Note: the PDK is modified. The flow below ran on ASAP7 with modified .lib files, in which the cells' delays, pin capacitances and power were randomly rescaled. The results are therefore not those of the original ASAP7. The other PDK files (.lef, .gds, wire RC) are unchanged.

--- config.mk ---
export PLATFORM = asap7
export DESIGN_NAME = mem_io_bridge
export DESIGN_NICKNAME = d
export VERILOG_FILES = /design/src/rtl/mem_io_bridge.sv
export SDC_FILE = /design/constraint.sdc
export NUM_CORES = 1
export LEC_CHECK = 0
export BC_NLDM_LIB_FILES = /design/modified/asap7sc7p5t_AO_RVT_FF_nldm_211120.lib /design/modified/asap7sc7p5t_INVBUF_RVT_FF_nldm_220122.lib /design/modified/asap7sc7p5t_OA_RVT_FF_nldm_211120.lib /design/modified/asap7sc7p5t_SIMPLE_RVT_FF_nldm_211120.lib /design/modified/asap7sc7p5t_SEQ_RVT_FF_nldm_220123.lib
export BUFFER_PORTS_ARGS = -buffer_cell BUFx2_ASAP7_75t_R
export CORE_MARGIN = 2
export CORE_UTILIZATION = 30
export CORNER = BC
export CTS_CLUSTER_SIZE = 20
export DETAILED_ROUTE_END_ITERATION = 6
export SYNTH_ARGS = -nofsm -noshare
export SYNTH_HDL_FRONTEND = slang
export SYNTH_SLANG_ARGS = --single-unit
--- constraint.sdc ---
# times in ps, capacitances in fF
create_clock -name clk -period 291 [get_ports clk]
set_input_delay 29.1 -clock clk [delete_from_list [all_inputs] [get_ports clk]]
set_output_delay 29.1 -clock clk [all_outputs]
set_load 0.5 [all_outputs]
--- src/rtl/mem_io_bridge.sv ---
// CPU load/store steering into data BRAM, IO_CH memory-mapped IO channels or an unmapped hole.
// Latency: response pulse 2 cycles after accept, 2+MEM_LAT for data-memory loads.
// Backpressure: one access in flight; req_ready low from issue until the response cycle ends.
module mem_io_bridge #(
  parameter int                DATA_W       = 32,
  parameter int                ADDR_W       = 32,
  parameter int                MEM_AW       = 14,
  parameter int                MEM_LAT      = 1,
  parameter logic [ADDR_W-1:0] IO_BASE      = 32'hFFFF_FC00,
  parameter int                IO_CH        = 4,
  parameter int                IO_SPAN_LOG2 = 4
) (
  input  logic                    clk,
  input  logic                    rst,
  input  logic                    req_valid,
  input  logic                    req_write,
  input  logic [ADDR_W-1:0]       req_addr,
  input  logic [DATA_W-1:0]       req_wdata,
  output logic                    req_ready,
  output logic                    rsp_valid,
  output logic [DATA_W-1:0]       rsp_rdata,
  output logic                    rsp_err,
  output logic                    mem_en,
  output logic                    mem_we,
  output logic [MEM_AW-1:0]       mem_addr,
  output logic [DATA_W-1:0]       mem_wdata,
  input  logic [DATA_W-1:0]       mem_rdata,
  output logic [IO_CH-1:0]        io_rd,
  output logic [IO_CH-1:0]        io_wr,
  output logic [IO_SPAN_LOG2-1:0] io_addr,
  output logic [DATA_W-1:0]       io_wdata,
  input  logic [IO_CH*DATA_W-1:0] io_rdata
);

  localparam int CH_W = (IO_CH > 1) ? $clog2(IO_CH) : 1;

  typedef enum logic [1:0] {IDLE, ISSUE, WAIT, RESP} state_e;

  state_e                  state_q, state_d;
  logic [2:0]              cnt_q, cnt_d;
  logic                    wr_q, is_mem_q, is_io_q;
  logic [CH_W-1:0]         ch_q;
  logic [DATA_W-1:0]       wdata_q;
  logic [MEM_AW-1:0]       mem_addr_q;
  logic [IO_SPAN_LOG2-1:0] io_addr_q;
  logic                    mem_en_q, mem_en_d, mem_we_q, mem_we_d;
  logic [IO_CH-1:0]        io_rd_q, io_rd_d, io_wr_q, io_wr_d;
  logic                    rsp_valid_q, rsp_valid_d, rsp_err_q, rsp_err_d;
  logic [DATA_W-1:0]       rsp_rdata_q, rsp_rdata_d;

  logic [ADDR_W-1:0]       io_off, ch_full;
  logic                    dec_mem, dec_io, accept;
  logic [CH_W-1:0]         dec_ch;
  logic [IO_CH-1:0]        dec_onehot;
  logic [DATA_W-1:0]       io_sel;

  assign accept = (state_q == IDLE) && req_valid;

  // Classify the incoming address; the channel index only matters when it is in range.
  always_comb begin
    io_off     = req_addr - IO_BASE;
    ch_full    = io_off >> IO_SPAN_LOG2;
    dec_mem    = (req_addr < IO_BASE);
    dec_io     = !dec_mem && (ch_full < ADDR_W'(IO_CH));
    dec_ch     = ch_full[CH_W-1:0];
    dec_onehot = '0;
    dec_onehot[dec_ch] = 1'b1;
  end

  // Pick the read-data slice of the captured channel.
  always_comb begin
    io_sel = '0;
    for (int k = 0; k < IO_CH; k++) begin
      if (ch_q == CH_W'(k)) io_sel = io_rdata[k*DATA_W +: DATA_W];
    end
  end

  // Next state; strobes are computed at accept so they appear registered in ISSUE only.
  always_comb begin
    state_d     = state_q;
    cnt_d       = cnt_q;
    mem_en_d    = 1'b0;
    mem_we_d    = 1'b0;
    io_rd_d     = '0;
    io_wr_d     = '0;
    rsp_valid_d = 1'b0;
    rsp_err_d   = 1'b0;
    rsp_rdata_d = rsp_rdata_q;
    case (state_q)
      IDLE: begin
        if (req_valid) begin
          state_d  = ISSUE;
          mem_en_d = dec_mem;
          mem_we_d = dec_mem && req_write;
          if (dec_io) begin
            if (req_write) io_wr_d = dec_onehot;
            else           io_rd_d = dec_onehot;
          end
        end
      end
      ISSUE: begin
        if (is_mem_q && !wr_q) begin
          state_d = WAIT;
          cnt_d   = 3'(MEM_LAT);
        end else begin
          // IO read data is sampled here, while io_rd is still asserted.
          state_d     = RESP;
          rsp_valid_d = 1'b1;
          rsp_err_d   = !is_mem_q && !is_io_q;
          rsp_rdata_d = (is_io_q && !wr_q) ? io_sel : '0;
        end
      end
      WAIT: begin
        cnt_d = cnt_q - 3'd1;
        if (cnt_q == 3'd1) begin
          state_d     = RESP;
          cnt_d       = 3'd0;
          rsp_valid_d = 1'b1;
          rsp_rdata_d = mem_rdata;
        end
      end
      RESP:    state_d = IDLE;
      default: state_d = IDLE;
    endcase
  end

  // Capture the request and its decode; held until the next accept.
  always_ff @(posedge clk or posedge rst) begin
    if (rst) begin
      wr_q       <= 1'b0;
      is_mem_q   <= 1'b0;
      is_io_q    <= 1'b0;
      ch_q       <= '0;
      wdata_q    <= '0;
      mem_addr_q <= '0;
      io_addr_q  <= '0;
    end else if (accept) begin
      wr_q       <= req_write;
      is_mem_q   <= dec_mem;
      is_io_q    <= dec_io;
      ch_q       <= dec_ch;
      wdata_q    <= req_wdata;
      mem_addr_q <= req_addr[MEM_AW+1:2];
      io_addr_q  <= io_off[IO_SPAN_LOG2-1:0];
    end
  end

  // State, strobe and response registers; reset aborts any access in flight.
  always_ff @(posedge clk or posedge rst) begin
    if (rst) begin
      state_q     <= IDLE;
      cnt_q       <= 3'd0;
      mem_en_q    <= 1'b0;
      mem_we_q    <= 1'b0;
      io_rd_q     <= '0;
      io_wr_q     <= '0;
      rsp_valid_q <= 1'b0;
      rsp_err_q   <= 1'b0;
      rsp_rdata_q <= '0;
    end else begin
      state_q     <= state_d;
      cnt_q       <= cnt_d;
      mem_en_q    <= mem_en_d;
      mem_we_q    <= mem_we_d;
      io_rd_q     <= io_rd_d;
      io_wr_q     <= io_wr_d;
      rsp_valid_q <= rsp_valid_d;
      rsp_err_q   <= rsp_err_d;
      rsp_rdata_q <= rsp_rdata_d;
    end
  end

  assign req_ready = (state_q == IDLE);
  assign rsp_valid = rsp_valid_q;
  assign rsp_rdata = rsp_rdata_q;
  assign rsp_err   = rsp_err_q;
  assign mem_en    = mem_en_q;
  assign mem_we    = mem_we_q;
  assign mem_addr  = mem_addr_q;
  assign mem_wdata = wdata_q;
  assign io_rd     = io_rd_q;
  assign io_wr     = io_wr_q;
  assign io_addr   = io_addr_q;
  assign io_wdata  = wdata_q;

endmodule

--- asap7_excerpts/config.mk ---
# Some lines of asap7/config.mk
# A value set with ?= is a default, which the design's own settings replace.
export DONT_USE_CELLS          = *x1p*_ASAP7* *xp*_ASAP7*
export DONT_USE_CELLS          += SDF* ICG*
export IO_PLACER_H             ?= M4
export IO_PLACER_V             ?= M5
export MIN_ROUTING_LAYER       ?= M2
export MIN_CLK_ROUTING_LAYER   ?= M4
export MAX_ROUTING_LAYER       ?= M7
--- asap7_excerpts/tech.lef ---
# Some lines of asap7/lef/asap7_tech_1x_201209.lef
LAYER M2
  TYPE ROUTING ;
  DIRECTION HORIZONTAL ;
  WIDTH 0.018 ;
  PITCH 0.045 0.036 ;
END M2
LAYER M3
  TYPE ROUTING ;
  DIRECTION VERTICAL ;
  PITCH 0.036 ;
  WIDTH 0.018 ;
END M3
LAYER M4
  TYPE ROUTING ;
  DIRECTION HORIZONTAL ;
  PITCH 0.048 ;
  WIDTH 0.024 ;
END M4
LAYER M5
  TYPE ROUTING ;
  DIRECTION VERTICAL ;
  PITCH 0.048 ;
  WIDTH 0.024 ;
END M5
LAYER M6
  TYPE ROUTING ;
  DIRECTION HORIZONTAL ;
  PITCH 0.064 ;
  WIDTH 0.032 ;
END M6
LAYER M7
  TYPE ROUTING ;
  DIRECTION VERTICAL ;
  PITCH 0.064 ;
  WIDTH 0.032 ;
  TYPE ROUTING ;
  DIRECTION VERTICAL ;
END M7
# Some lines of asap7/lef/asap7sc7p5t_28_R_1x_220121a.lef
SITE asap7sc7p5t
  CLASS CORE ;
  SIZE 0.054 BY 0.270 ;
END asap7sc7p5t
--- asap7_excerpts/setRC.tcl ---
# Some lines of asap7/setRC.tcl
# Resistance in kohm and capacitance in fF, per um of wire. Final timing uses extracted values instead.
set_layer_rc -layer M2 -resistance 4.62311E-02 -capacitance 1.84542E-01
set_layer_rc -layer M3 -resistance 3.63251E-02 -capacitance 1.53955E-01
set_layer_rc -layer M4 -resistance 2.03083E-02 -capacitance 1.89434E-01
set_layer_rc -layer M5 -resistance 1.93005E-02 -capacitance 1.71593E-01
set_layer_rc -layer M6 -resistance 1.18619E-02 -capacitance 1.76146E-01
set_layer_rc -layer M7 -resistance 1.25311E-02 -capacitance 1.47030E-01
set_wire_rc -signal -resistance 3.23151E-02 -capacitance 1.73323E-01
set_wire_rc -clock -resistance 5.13971E-02 -capacitance 1.44549E-01
--- asap7_excerpts/modified/cells.lib ---
/* Modified .lib (not the original ASAP7 values) */
/* An excerpt, not the whole library; the values are the modified ones that the flow read. It holds,
   for a selection of cell families, the type with the most instances after synthesis of the first
   run. Some cells of the worst setup path after synthesis of the first run are included. Delay
   tables are given for some arcs of that path, cut to the rows and columns near its slews and
   loads. Of an arc's conditions, only those that set its delay on the path are kept. The other
   tables are samples, cut to their first index points. All files have the units and conditions of
   the first. Other cells, attributes and tables are omitted. */
/* /design/modified/asap7sc7p5t_AO_RVT_FF_nldm_211120.lib (modified) */
library (asap7sc7p5t_AO_RVT_FF_nldm_211120) {
  delay_model : table_lookup;
  capacitive_load_unit (1,ff);
  leakage_power_unit : "1pW";
  time_unit : "1ps";
  voltage_unit : "1V";
  nom_voltage : 0.77;
  lu_table_template (delay_template_7x7_x1) {
    variable_1 : input_net_transition;
    variable_2 : total_output_net_capacitance;
  }
  cell (AO21x1_ASAP7_75t_R) {
    area : 0.08748;
    leakage_power () {
      value : 85.2957;
    }
    pin (Y) {
      direction : output;
      function : "(A1 * A2) + (B)";
    }
    pin (A1) {
      direction : input;
      capacitance : 0.558007;
    }
    pin (A2) {
      direction : input;
      capacitance : 0.570756;
    }
    pin (B) {
      direction : input;
      capacitance : 0.571017;
    }
  }
  cell (AOI21x1_ASAP7_75t_R) {
    area : 0.11664;
    pin (Y) {
      direction : output;
      function : "(!A1 * !B) + (!A2 * !B)";
      timing () {
        related_pin : "B";
        timing_sense : negative_unate;
        timing_type : combinational;
        when : "(A1 * !A2)";
        cell_rise (delay_template_7x7_x1) {
          index_1 ("5, 10");
          index_2 ("0.36, 0.72");
          values ( \
            "5.5949, 6.43811", \
            "6.84253, 7.6879" \
          );
        }
      }
    }
    pin (A1) {
      direction : input;
      capacitance : 1.11581;
    }
    pin (A2) {
      direction : input;
      capacitance : 0.980793;
    }
    pin (B) {
      direction : input;
      capacitance : 1.11746;
    }
  }
}
/* /design/modified/asap7sc7p5t_INVBUF_RVT_FF_nldm_220122.lib (modified) */
library (asap7sc7p5t_INVBUF_RVT_FF_nldm_211120) {
  lu_table_template (delay_template_7x7_x1) {
    variable_1 : input_net_transition;
    variable_2 : total_output_net_capacitance;
  }
  power_lut_template (power_template_7x7_x1) {
    variable_1 : input_transition_time;
    variable_2 : total_output_net_capacitance;
  }
  cell (BUFx2_ASAP7_75t_R) {
    area : 0.0729;
    leakage_power () {
      value : 63.4944;
    }
    pin (Y) {
      direction : output;
      function : "A";
    }
    pin (A) {
      direction : input;
      capacitance : 0.536649;
    }
  }
  cell (BUFx3_ASAP7_75t_R) {
    area : 0.08748;
    pin (Y) {
      direction : output;
      function : "A";
      timing () {
        related_pin : "A";
        timing_sense : positive_unate;
        timing_type : combinational;
        cell_fall (delay_template_7x7_x1) {
          index_1 ("10, 20, 40, 80");
          index_2 ("2.88, 5.76");
          values ( \
            "11.3966, 13.4017", \
            "13.6762, 15.685", \
            "17.1632, 19.2612", \
            "22.0509, 24.2683" \
          );
        }
      }
    }
    pin (A) {
      direction : input;
      capacitance : 0.644967;
    }
  }
  cell (INVx1_ASAP7_75t_R) {
    area : 0.04374;
    leakage_power () {
      value : 20.222;
    }
    pin (Y) {
      direction : output;
      function : "!A";
      internal_power () {
        related_pin : "A";
        rise_power (power_template_7x7_x1) {
          index_1 ("5, 10, 20");
          index_2 ("0.72, 1.44");
          values ( \
            "0.152992, 0.157567", \
            "0.147305, 0.150059", \
            "0.149291, 0.150367" \
          );
        }
      }
    }
    pin (A) {
      direction : input;
      capacitance : 0.581159;
    }
  }
  cell (INVx3_ASAP7_75t_R) {
    area : 0.0729;
    pin (Y) {
      direction : output;
      function : "!A";
      timing () {
        related_pin : "A";
        timing_sense : negative_unate;
        timing_type : combinational;
        cell_fall (delay_template_7x7_x1) {
          index_1 ("5, 10");
          index_2 ("2.88, 5.76");
          values ( \
            "5.77627, 8.30248", \
            "7.25038, 10.0788" \
          );
        }
      }
    }
    pin (A) {
      direction : input;
      capacitance : 1.66553;
    }
  }
}
/* /design/modified/asap7sc7p5t_OA_RVT_FF_nldm_211120.lib (modified) */
library (asap7sc7p5t_OA_RVT_FF_nldm_211120) {
  lu_table_template (delay_template_7x7_x1) {
    variable_1 : input_net_transition;
    variable_2 : total_output_net_capacitance;
  }
  power_lut_template (power_template_7x7_x1) {
    variable_1 : input_transition_time;
    variable_2 : total_output_net_capacitance;
  }
  cell (OA211x2_ASAP7_75t_R) {
    area : 0.11664;
    leakage_power () {
      value : 98.883;
    }
    pin (Y) {
      direction : output;
      function : "(A1 * B * C) + (A2 * B * C)";
      timing () {
        related_pin : "A1";
        timing_sense : positive_unate;
        timing_type : combinational;
        cell_rise (delay_template_7x7_x1) {
          index_1 ("5, 10, 20");
          index_2 ("1.44, 2.88");
          values ( \
            "17.4231, 20.0191", \
            "18.7008, 21.2108", \
            "21.1609, 23.7317" \
          );
        }
      }
      internal_power () {
        related_pin : "C";
        when : "(!A1 * A2 * B)";
        rise_power (power_template_7x7_x1) {
          index_1 ("5, 10, 20");
          index_2 ("1.44, 2.88");
          values ( \
            "0.147541, 0.151398", \
            "0.146173, 0.1499", \
            "0.144475, 0.147623" \
          );
        }
      }
    }
    pin (A1) {
      direction : input;
      capacitance : 0.519519;
    }
    pin (A2) {
      direction : input;
      capacitance : 0.547602;
    }
    pin (B) {
      direction : input;
      capacitance : 0.419536;
    }
    pin (C) {
      direction : input;
      capacitance : 0.429371;
    }
  }
}
/* /design/modified/asap7sc7p5t_SIMPLE_RVT_FF_nldm_211120.lib (modified) */
library (asap7sc7p5t_SIMPLE_RVT_FF_nldm_250407) {
  lu_table_template (delay_template_7x7) {
    variable_1 : input_net_transition;
    variable_2 : total_output_net_capacitance;
  }
  cell (AND3x1_ASAP7_75t_R) {
    area : 0.08748;
    cell_leakage_power : 68.3512;
    leakage_power () {
      value : 68.3512;
    }
    pin (Y) {
      direction : output;
      function : "(A * B * C)";
      timing () {
        related_pin : "B";
        timing_sense : positive_unate;
        timing_type : combinational;
        cell_fall (delay_template_7x7) {
          index_1 ("5, 10, 20");
          index_2 ("0.72, 1.44");
          values ( \
            "10.3031, 12.1303", \
            "11.87, 13.7014", \
            "14.4059, 16.2829" \
          );
        }
      }
    }
    pin (A) {
      direction : input;
      capacitance : 0.542257;
    }
    pin (B) {
      direction : input;
      capacitance : 0.508331;
    }
    pin (C) {
      direction : input;
      capacitance : 0.535696;
    }
  }
  cell (NAND2x1_ASAP7_75t_R) {
    area : 0.08748;
    cell_leakage_power : 45.2741;
    leakage_power () {
      value : 45.2741;
    }
    pin (Y) {
      direction : output;
      function : "(!A) + (!B)";
      timing () {
        related_pin : "A";
        timing_sense : negative_unate;
        timing_type : combinational;
        cell_rise (delay_template_7x7) {
          index_1 ("5, 10, 20");
          index_2 ("0.72, 1.44, 2.88");
          values ( \
            "5.19581, 6.53732, 9.14503", \
            "6.29397, 7.64349, 10.269", \
            "8.23718, 9.8429, 12.5719" \
          );
        }
      }
    }
    pin (A) {
      direction : input;
      capacitance : 1.26241;
    }
    pin (B) {
      direction : input;
      capacitance : 1.26424;
    }
  }
  cell (NOR2x1_ASAP7_75t_R) {
    area : 0.08748;
    cell_leakage_power : 43.1205;
    leakage_power () {
      value : 43.1205;
    }
    pin (Y) {
      direction : output;
      function : "(!A * !B)";
      timing () {
        related_pin : "A";
        timing_sense : negative_unate;
        timing_type : combinational;
        cell_rise (delay_template_7x7) {
          index_1 ("5, 10, 20");
          index_2 ("0.72, 1.44");
          values ( \
            "6.58985, 8.42458", \
            "7.77353, 9.66682", \
            "9.29849, 11.5558" \
          );
        }
      }
    }
    pin (A) {
      direction : input;
      capacitance : 0.882446;
    }
    pin (B) {
      direction : input;
      capacitance : 0.894394;
    }
  }
  cell (OR5x1_ASAP7_75t_R) {
    area : 0.11664;
    cell_leakage_power : 63.5269;
    leakage_power () {
      value : 63.5269;
    }
    pin (Y) {
      direction : output;
      function : "(A) + (B) + (C) + (D) + (E)";
      timing () {
        related_pin : "E";
        timing_sense : positive_unate;
        timing_type : combinational;
        cell_fall (delay_template_7x7) {
          index_1 ("10, 20");
          index_2 ("2.88, 5.76, 11.52, 23.04");
          values ( \
            "43.5208, 52.6099, 68.3736, 97.5642", \
            "45.0719, 54.1475, 69.9119, 99.1233" \
          );
        }
      }
    }
    pin (A) {
      direction : input;
      capacitance : 0.578687;
    }
    pin (B) {
      direction : input;
      capacitance : 0.532928;
    }
    pin (C) {
      direction : input;
      capacitance : 0.530883;
    }
    pin (D) {
      direction : input;
      capacitance : 0.531298;
    }
    pin (E) {
      direction : input;
      capacitance : 0.572882;
    }
  }
  cell (TIEHIx1_ASAP7_75t_R) {
    area : 0.04374;
    cell_leakage_power : 0.856198;
    leakage_power () {
      value : 0.856198;
    }
    pin (H) {
      direction : output;
      function : "1";
    }
  }
  cell (XOR2x2_ASAP7_75t_R) {
    area : 0.16038;
    cell_leakage_power : 170.338;
    leakage_power () {
      value : 170.338;
    }
    pin (Y) {
      direction : output;
      function : "(A * !B) + (!A * B)";
      timing () {
        related_pin : "A";
        timing_sense : non_unate;
        timing_type : combinational;
        cell_rise (delay_template_7x7) {
          index_1 ("5, 10");
          index_2 ("1.44, 2.88");
          values ( \
            "26.2874, 29.2294", \
            "27.9572, 30.9039" \
          );
        }
      }
    }
    pin (A) {
      direction : input;
      capacitance : 0.816577;
    }
    pin (B) {
      direction : input;
      capacitance : 0.887027;
    }
  }
}
/* /design/modified/asap7sc7p5t_SEQ_RVT_FF_nldm_220123.lib (modified) */
library (asap7sc7p5t_SEQ_RVT_FF_nldm_220123) {
  lu_table_template (delay_template_7x7) {
    variable_1 : input_net_transition;
    variable_2 : total_output_net_capacitance;
  }
  power_lut_template (passive_power_template_7x1) {
    variable_1 : input_transition_time;
  }
  cell (DFFASRHQNx1_ASAP7_75t_R) {
    area : 0.37908;
    leakage_power () {
      value : 152.537;
    }
    pin (QN) {
      direction : output;
      function : "IQN";
      timing () {
        related_pin : "CLK";
        timing_sense : non_unate;
        timing_type : rising_edge;
        cell_rise (delay_template_7x7) {
          index_1 ("5, 10");
          index_2 ("0.72, 1.44");
          values ( \
            "27.7079, 30.3569", \
            "28.8443, 31.5007" \
          );
        }
      }
    }
    pin (CLK) {
      direction : input;
      capacitance : 0.518247;
      internal_power () {
        when : "(!D * !RESETN * !SETN * !QN)";
        rise_power (passive_power_template_7x1) {
          index_1 ("5, 10, 20");
          values ( \
            "0.344535, 0.33955, 0.334721" \
          );
        }
      }
    }
    pin (D) {
      direction : input;
      capacitance : 0.642132;
    }
    pin (RESETN) {
      direction : input;
      capacitance : 0.826996;
    }
    pin (SETN) {
      direction : input;
      capacitance : 1.19939;
    }
    ff (IQN,IQNN) {
      clear : "!SETN";
      clocked_on : "CLK";
      next_state : "!D";
      preset : "!RESETN";
    }
  }
}
# results with the modified .lib
======== Word level (Yosys, flattened, before mapping) ========
Cells that the tools add are included.
Widths: inputs -> output; s select.
storage, ports and cells
  flip-flop bits (word level) ............. 104
  latch bits .............................. 0
  bits in writable memories ............... 0
  bits in read-only memories .............. 0
  bits of input ports ..................... 228
  output and inout port bits .............. 127
  memories kept ........................... 0
operators by class
  add/sub/neg operators ................... 2
  multiply operators ...................... 0
  divide/modulo/power cells ............... 0
  magnitude comparators ................... 4
  eq/ne operators ......................... 11
  shift-type cells ........................ 0
  multiplexer cells ....................... 34
  bitwise operators ....................... 0
  reduce and logical (&&, ||, !) cells .... 17
operators with widths
  operator                count
  $mux 32                 7
  $pmux 32 s2             1
  $lt 32x32->1 const B    1
  $mux 4                  8
  $sub 32x32->32 const B  1
  $lt 28x3->1 const B     1
  $mux 1                  10
  $eq 2x2->1 const B      4
  $ne 2x2->1 const B      4
  $pmux 2 s4              1
  $logic_and 1x1->1       7
  $mux 3                  2
  $pmux 3 s2              1
  $eq 2x1->1 const B      2
  $logic_not 1->1         4
  $logic_not 2->1         2
  $mux 2                  2
  $reduce_and 2->1        2
  $eq 3x1->1 const B      1
  $lt 2x3->1 const B      1
  $reduce_and 3->1        1
  $sub 3x1->3 const B     1
  $demux 1 s2             1
  $ge 2x1->1 const B      1
  2 further kinds         2

======== Depth between registers and ports, before layout ========
Gate-level depths: netlist of the first run.
  word-level depth ........................ 9
  depth in mapped cells ................... 7
  depth with buffers taken out ............ 4

======== Worst setup path after synthesis of the first run ========
Ideal clock, no wire load.
  path kind ............................... flip-flop to flip-flop
  start ................................... register state_q[0]
  end ..................................... register rsp_rdata_q[0], in the netlist rsp_rdata[0]
  setup time .............................. 11.1 ps
  arrival ................................. 140.7 ps
  data required time ...................... 279.9 ps
  path slack .............................. 139.2 ps
  cell stages (with the launch flop) ...... 7
  buffers on the path ..................... 2
  clock period less this slack ............ 151.8 ps
  path through ............................ DFFASRHQNx1 > BUFx6f > INVx3 > OR5x1 > BUFx3 > AND3x1 > AOI21x1
between the ends
  cells in the longest elaborated chain, start to end .. 3
RTL lines
  element                                                    line  RTL
  start: declaration                                         39    state_e state_q, state_d;
  start signal: assignment                                   161   state_q <= state_d;
  $eq 2x1->1 or $eq 2x2->1 (tied branches)                   89    case (state_q)
  $ne 2x2->1 (no line) or $reduce_bool 2->1 (tied branches)  --
  $reduce_and 3->1 (no line)                                 --
  end signal: assignment                                     169   rsp_rdata_q <= rsp_rdata_d;
  end: declaration                                           49    logic [DATA_W-1:0] rsp_rdata_q, rsp_rdata_d;
Parallel ways exist; a longest one is shown, timed or not.
A chain may end at the register's enable or synchronous reset.

======== Final worst setup path of the first run ========
  start ................................... register state_q[1]
  end ..................................... output port req_ready
between the ends
  cells in the longest elaborated chain, start to end .. 1
RTL lines
  element           line  RTL
  $logic_not 2->1   173   assign req_ready = (state_q == IDLE);
  end: declaration  19    output logic req_ready,
No other way between the ends.

======== Use of the excerpt's cells after synthesis of the first run ========
cells by type
  cell type                      count  area of all instances (um^2)
  INVx1                          204    8.923
  DFFASRHQNx1                    100    37.908
  BUFx2                          84     6.124
  NAND2x1                        69     6.036
  OA211x2                        66     7.698
  AO21x1                         53     4.636
  AND3x1                         34     2.974
  AOI21x1                        33     3.849
  BUFx3                          3      0.262
  XOR2x2                         1      0.160
  OR5x1                          1      0.117
  NOR2x1                         1      0.087
  INVx3                          1      0.073
  TIEHIx1                        1      0.044
  types not in the excerpt (18)  121    14.915
  total                          772    93.808

======== Slew, load and delay along the worst setup path after synthesis of the first run ========
Ideal clock, no wire load.
start of the path
  path kind ............................... flip-flop to flip-flop
  launch clock arrival .................... 0.0 ps
arcs
  cell type    pins       transitions   slew at the input (ps)  fanout  load capacitance (fF)  arc delay (ps)
  DFFASRHQNx1  CLK to QN  rise to rise  0.0                     1       1.24                   28.5
  BUFx6f       A to Y     rise to rise  12.8                    9       8.32                   12.2
  INVx3        A to Y     rise to fall  8.7                     8       4.39                   8.3
  OR5x1        E to Y     fall to fall  10.6                    7       5.81                   52.8
  BUFx3        A to Y     fall to fall  39.1                    10      5.71                   19.1
  AND3x1       B to Y     fall to fall  10.1                    1       1.12                   12.9
  AOI21x1      B to Y     fall to rise  7.6                     1       0.64                   6.9
end of the path
  arrival ................................. 140.7 ps
  data required time ...................... 279.9 ps
  path slack .............................. 139.2 ps

# results with the modified .lib
==> results of run 1 <==
## layout by cell type (no fill, tap or decap), drive strengths merged, types with 2 or more instances in the layout
| cell | count |
|---|---|
| AOI21 | 33 |
| AND4 | 10 |
| OA33 | 32 |
| INV | 209 |
| AO211 | 2 |
| AND3 | 34 |
| AO21 | 53 |
| AND5 | 9 |
| AND2 | 4 |
| TIEHI | 100 |
| DFFASRHQN | 100 |
| BUF | 384 |
| OA21 | 51 |
| OA211 | 66 |
| NAND2 | 70 |
## sequential cells by signal, indices dropped and copies added (netlist names)
signal,flops
is_mem_q,1
cnt_q,3
mem_addr,13
ch_q,1
io_addr,2
rsp_err,1
io_wdata,32
mem_we,1
io_rd,4
io_wr,4
is_io_q,1
rsp_rdata,32
mem_en,1
rsp_valid,1
state_q,2
wr_q,1
## through the flow
| stage | hold slack, ps | util (%) | instances | cell area [sq um] |
|---|---|---|---|---|
| floorplan | 28.0 | - | 871 | 98.1 |
| global placement | 29.2 | 40.1 | 1277 | 122 |
| detailed placement | 29.2 | 40.1 | 1277 | 122 |
| CTS | 1.61 | 40.7 | 1291 | 124 |
| global route | 0.00910 | 40.8 | 1297 | 124 |
| finish | 2.46 | 40.8 | 1297 | 124 |
## layer usage
layer  wire [um]  vias to the layer above
M7             0                        -
M6             0                        0
M5           176                        0
M4           578                      167
M3          1200                      735
M2          1190                     4482
M1             -                     3205
## cell families (layout without fill, tap and decap cells)
logic type / count (synthesis) / after routing / synth area share, %
DFF: 100 / 100 / 40.4
buffers and inverters: 296 / 594 / 17.0
xor gates and xnor gates: 1 / 1 / 0.171
and+or+nand+nor: 133 / 133 / 13.4
other: 1 / 100 / 0.0466
AOI/OAI and AO/OA: 241 / 241 / 28.9
## layout make-up
cell class	instances	area [sq um]	area share, %
timing repair buffer	375	27.6	22.2
inverter	205	9.01	7.26
sequential	100	37.9	30.5
clock buffer	9	0.919	0.740
tie	100	4.37	3.52
clock inverter	5	0.714	0.575
tap	128	3.73	3.01
multi-input combinational	375	39.9	32.1
## worst max-delay path, delay by kind of cell (launching register included)
| kind | cells | cell delay [ps] |
|---|---|---|
| buffers and inverters | 3 | 66 |
| flip-flops | 1 | 32 |
| AND/OR/NAND/NOR | 1 | 26 |
## path summary, 6_finish.rpt
path | depth (start not counted) | slack [ps] | startpoint | to
max | 4 | 86 | state_q[1]$_DFFE_PP0P_ | req_ready
max in group asynchronous | 3 | 203 | rst | io_wdata[30]$_DFFE_PP0P_
min in group asynchronous | 2 | 23 | rst | rsp_rdata[26]$_DFFE_PP0P_
min | 2 | 2 | req_wdata[15] | io_wdata[15]$_DFFE_PP0P_
max reg2reg | 5 | 88 | state_q[0]$_DFFE_PP0P_ | rsp_rdata[27]$_DFFE_PP0P_
min reg2reg | 1 | 29 | cnt_q[2]$_DFFE_PP0P_ | cnt_q[2]$_DFFE_PP0P_
## repair_timing
item,4_1_cts,5_1_grt
setup buffers,0,0
endpoints found under the hold margin,0,6
hold buffers,0,6
## power by group through the flow
stage	logic [uW]	registers, uW	clock network (uW)
global placement	1770	1010	0
floorplan	1400	990	0
CTS	1790	994	258
global route	1880	1000	273
detailed placement	1780	1010	0
finish	1770	991	251
==> metrics.md, run 1 <==
| Metric | Value |
|---|---|
| Slowest CP cell | DFFASRHQNx1 |
| Async S/R FF share, synth | 100% |
| Number of library cell types mapped by synthesis | 32 |
| Final layout net count | 1394 |
| Worst Skew | 2.38 ps |
| NetSw | 1270 uW |
| Core Rows | 64 |
| Clock group share of total power | 8.3% |
| Placer Congestion | 0.576 |
| Final Setup Violations | 0 |
| Area Growth Syn to Fin | 32.4% |
| Slew margin rel. | 41.2% |
| Synth Cell Area | 93.8 sq um |
| CP Capture Type | output port |
| Clock sink total | 100 |
| Number of synthesized register bits | 100 |
| # IOs | 355 |
| Reg power frac | 32.9% |
| Most used flip-flop cell after synthesis | DFFASRHQNx1 |
| Total CTS buffers | 9 |
| Unrepaired setup endpoints after global routing | false |
| CTS tree | built |
| Initial Util | 30.8% |
| Initial DRC count | 194 |
| Vias in the first global route | 7668 |
| VDD IR max | 6790 uV |
| # diodes | 0 |
| Clock transition at path regs | 21 ps |
| Worst path arrival time | 176 ps |
| DIE HEIGHT | 21.7 um |
| Via density per instance | 6.62 |
| DRC viols | 0 |
| First-pass GRT wire length | 4620 um |
| Bufs on Longest Clock Path | 2 |
| Setup TNS Final | 0 ps |
| Initial DRT Pass Iterations | 4 |
| M3 usage | 12.2% |
| Vias | 8589 |
| Layout fillers | 1576 |
| Critical Path Start Type | flop |
| Core area | 304 sq um |
| Dominant cells by area after synthesis | DFFASRHQNx1 (40%), INVx1 (9.5%), OA211x2 (8.2%) |
| GR peak layer | M2 |
| Outcome | complete, no violations |
| Combinational Power Share | 58.8% |
| Max FO, Critical Path | 53 |
| Die ar. | 470 sq um |
| # port buffers | 354 |
| Setup CP Type | flop to output port |
| Most frequent cells after synthesis | INVx1 (204), DFFASRHQNx1 (100), BUFx2 (84) |
| Max Cap Viol | 0 |
| Root Driver | BUFx4 |
| Crit share post-route | 70.5% |
| Pwr/cell area | 24300 mW/mm^2 |
| WL final | 3140 um |
| M4 usage | 6.18% |
| Cells along the critical path | BUFx3, AND2x2, BUFx3, BUFx2 |
| Overall routing resource usage | 7.73% |
| Avg Cell Area, Syn | 0.122 sq um |
| Min-Delay Path Class | primary input to flop |
| Die Width | 21.7 um |
| Fin. Hold Viols | 0 |
| Slew Limit Fails | 0 |
| Post-DR wirelength/cell | 2.42 um |
| GRT overflow | 0 |
| Synth area leader | DFFASRHQNx1 |
| Fin crit period | 205 ps |
| Tot Pwr | 3010 uW |
| Synth top area share | 40.4% |
| Top achievable clock speed | 4870 MHz |
| Syn Inst Count | 772 |
| Sw frac | 42.0% |
| Top cell by count, worst path | BUFx3 |
| Internal Power | 1750 uW |
| Slowest stage delay, CP | 32 ps |
| Pin count of the biggest net entering global routing | 78 |
| Antenna Nets Post-Route | 0 |
| M2 Usage GRT | 17.3% |
| Pre-CTS WS | 93.2 ps |
| Slew @ Worst Pin | 188 ps |
| Worst EP required | 262 ps |
| Worst skew pair latency | 36 ps |
| Yosys warning count | 1 |
| Leakage power | 0.0479 uW |
| H-tree depth | 3 |
| Seq/Total Area, Yosys | 40.4% |
| Layout cell share with drive strength beyond 1 | 47.2% |
| Min setup slack post-route | 85.7 ps |
| Post-DP HPWL | 2470 um |
| Post-cts sizing count | 0 |
| Top-count cell post-synth | INVx1 |
(Power assumes the default switching activity.)
==> inputs of run 2 (changes only) <==
==> constraint.sdc (replaced) <==
# times in ps, capacitances in fF
create_clock -name clk -period 200 [get_ports clk]
set_input_delay 20 -clock clk [delete_from_list [all_inputs] [get_ports clk]]
set_output_delay 20 -clock clk [all_outputs]
set_load 0.5 [all_outputs]
# results with the modified .lib
==> metrics.md, run 2 (synthesized netlist as in run 1, its figures left out) <==
| Metric | Value |
|---|---|
| Outcome | complete, no violations |
| Worst skew pair latency | 36 ps |
| CP Capture Type | output port |
| Clock transition at path regs | 20 ps |
| Final layout net count | 1475 |
| Overall routing resource usage | 7.99% |
| Layout fillers | 1594 |
| Tot Pwr | 4510 uW |
| Worst path arrival time | 167 ps |
| Multi-input gate area | 39.9 sq um |
| Core area | 304 sq um |
| Critical Path Start Type | flop |
| # diodes | 0 |
| Via density per instance | 6.50 |
| Post-cts sizing count | 0 |
| Top achievable clock speed | 5360 MHz |
| Post-CTS setup buffers | 0 |
| Commonest non-fill, non-tap cells in the layout | BUFx2 (428), INVx1 (203), DFFASRHQNx1 (100), TIEHIx1 (100), NAND2x1 (69) |
| Layout cell share with drive strength beyond 1 | 50.7% |
| Min-Delay Path Class | primary input to flop |
| Most common cell after layout, fill and taps aside | BUFx2 |
| DRC viols | 0 |
| First-pass GRT wire length | 4820 um |
| Core Rows | 64 |
| Antenna Nets Post-Route | 0 |
| Fin. Hold Viols | 0 |
| Placer Congestion | 0.581 |
| CTS tree | built |
| Worst hold start | mem_rdata[11] |
| Final Setup Violations | 0 |
| # IOs | 355 |
| Vias | 8971 |
| Worst Skew | 2.28 ps |
| FF-to-FF Start | state_q[1]$_DFFE_PP0P_ |
| VDD IR max | 8210 uV |
| Slew Limit Fails | 0 |
| DIE HEIGHT | 21.7 um |
| Vias in the first global route | 8053 |
| Total CTS buffers | 9 |
| Hold_buf cts | 57 |
| Fin crit period | 187 ps |
| # port buffers | 354 |
| Max FO, Critical Path | 53 |
| Bufs on Longest Clock Path | 2 |
| Root Driver | BUFx4 |
| Initial Util | 30.8% |
| Reg area | 37.9 sq um |
| Clock sink total | 100 |
| Start point of the critical path | state_q[0]$_DFFE_PP0P_ |
| Crit share post-route | 93.3% |
| Unrepaired setup endpoints after global routing | false |
| Max Cap Viol | 0 |
| Initial DRC count | 197 |
| Post-DP HPWL | 2560 um |
| Slew @ Worst Pin | 101 ps |
| Setup TNS Final | 0 ps |
| Die Width | 21.7 um |
| H-tree depth | 3 |
| Leakage power | 0.0514 uW |
| Post-DR wirelength/cell | 2.36 um |
| Cells after DPL | 1290 |
| Setup CP Type | flop to output port |
| Min Hold Slack | 2.18 ps |
| GRT overflow | 0 |
| Layout Cells excl Fill | 1380 |
| Slew margin rel. | 68.5% |
| Area Growth Syn to Fin | 39.7% |
| Die ar. | 470 sq um |
| Initial DRT Pass Iterations | 3 |
| Pin count of the biggest net entering global routing | 54 |
| Pwr/cell area | 34400 mW/mm^2 |
| Worst EP required | 180 ps |
| WL final | 3260 um |
==> run 2: cell count changes in the layout (fill, tap and decap cells not counted) <==
cell | before | now
BUFx4f | 0 | 1
CKINVDCx10 | 0 | 1
BUFx2 | 360 | 428
BUFx3 | 14 | 22
BUFx6f | 1 | 6
INVx4 | 2 | 0
INVx6 | 1 | 3
==> run 2: cell type report <==
| cell class | instances | share of cell area [%] |
|---|---|---|
| Clock inverter | 6 | 0.857 |
| Clock buffer | 10 | 0.790 |
| Multi-Input combinational cell | 375 | 30.4 |
| Inverter | 205 | 6.87 |
| Sequential cell | 100 | 28.9 |
| Tap cell | 128 | 2.85 |
| Tie cell | 100 | 3.34 |
| Timing Repair Buffer | 456 | 25.9 |
==> run 2: worst max-delay path, stage by stage, from the launching register on <==
cell and delay [ps]:
DFFASRHQNx1 36, BUFx3 16, AND2x2 18, BUFx3 25, BUFx2 19
==> run 2: path summary, 6_finish.rpt <==
| kind | cells past startpoint | endpoint | slack (ps) |
|---|---|---|---|
| worst max-delay path | 4 | req_ready | 13 |
| worst min-delay path | 4 | rsp_rdata[11]$_DFFE_PP0P_ | 2 |
| worst max register to register | 5 | rsp_rdata[17]$_DFFE_PP0P_ | 31 |
| worst min register to register | 1 | cnt_q[2]$_DFFE_PP0P_ | 30 |
| max in group asynchronous | 4 | ch_q[0]$_DFFE_PP0P_ | 139 |
| min in group asynchronous | 3 | io_wdata[20]$_DFFE_PP0P_ | 5 |
==> run 2: metrics by stage <==
stage | util [%] | area [sq um] | setup slack, ps
finish | 43.1 | 131 | 13.5
global route | 43.1 | 131 | 5.81
CTS | 42.7 | 130 | 14.1
detailed placement | 40.6 | 124 | 35.3
global placement | 40.6 | 124 | 39.2
floorplan | - | 98.2 | 48.2
==> run 2: metal layers <==
layer	global-route usage (%)	part of all wire (%)	routed length [um]	up-vias
M5	2.86	5.2	170	2
M3	13.2	39	1280	748
M1	-	-	-	3369
M6	0	0	0	0
M4	5.73	17	559	157
M2	17.9	38	1250	4695
M7	0	0	0	-
==> run 2: power by group <==
| part | switching, uW | internal, uW | total (uW) |
|---|---|---|---|
| Combinational | 1440 | 1190 | 2640 |
| Sequential | 161 | 1290 | 1450 |
| Clock | 300 | 116 | 416 |
| Total | 1900 | 2600 | 4510 |
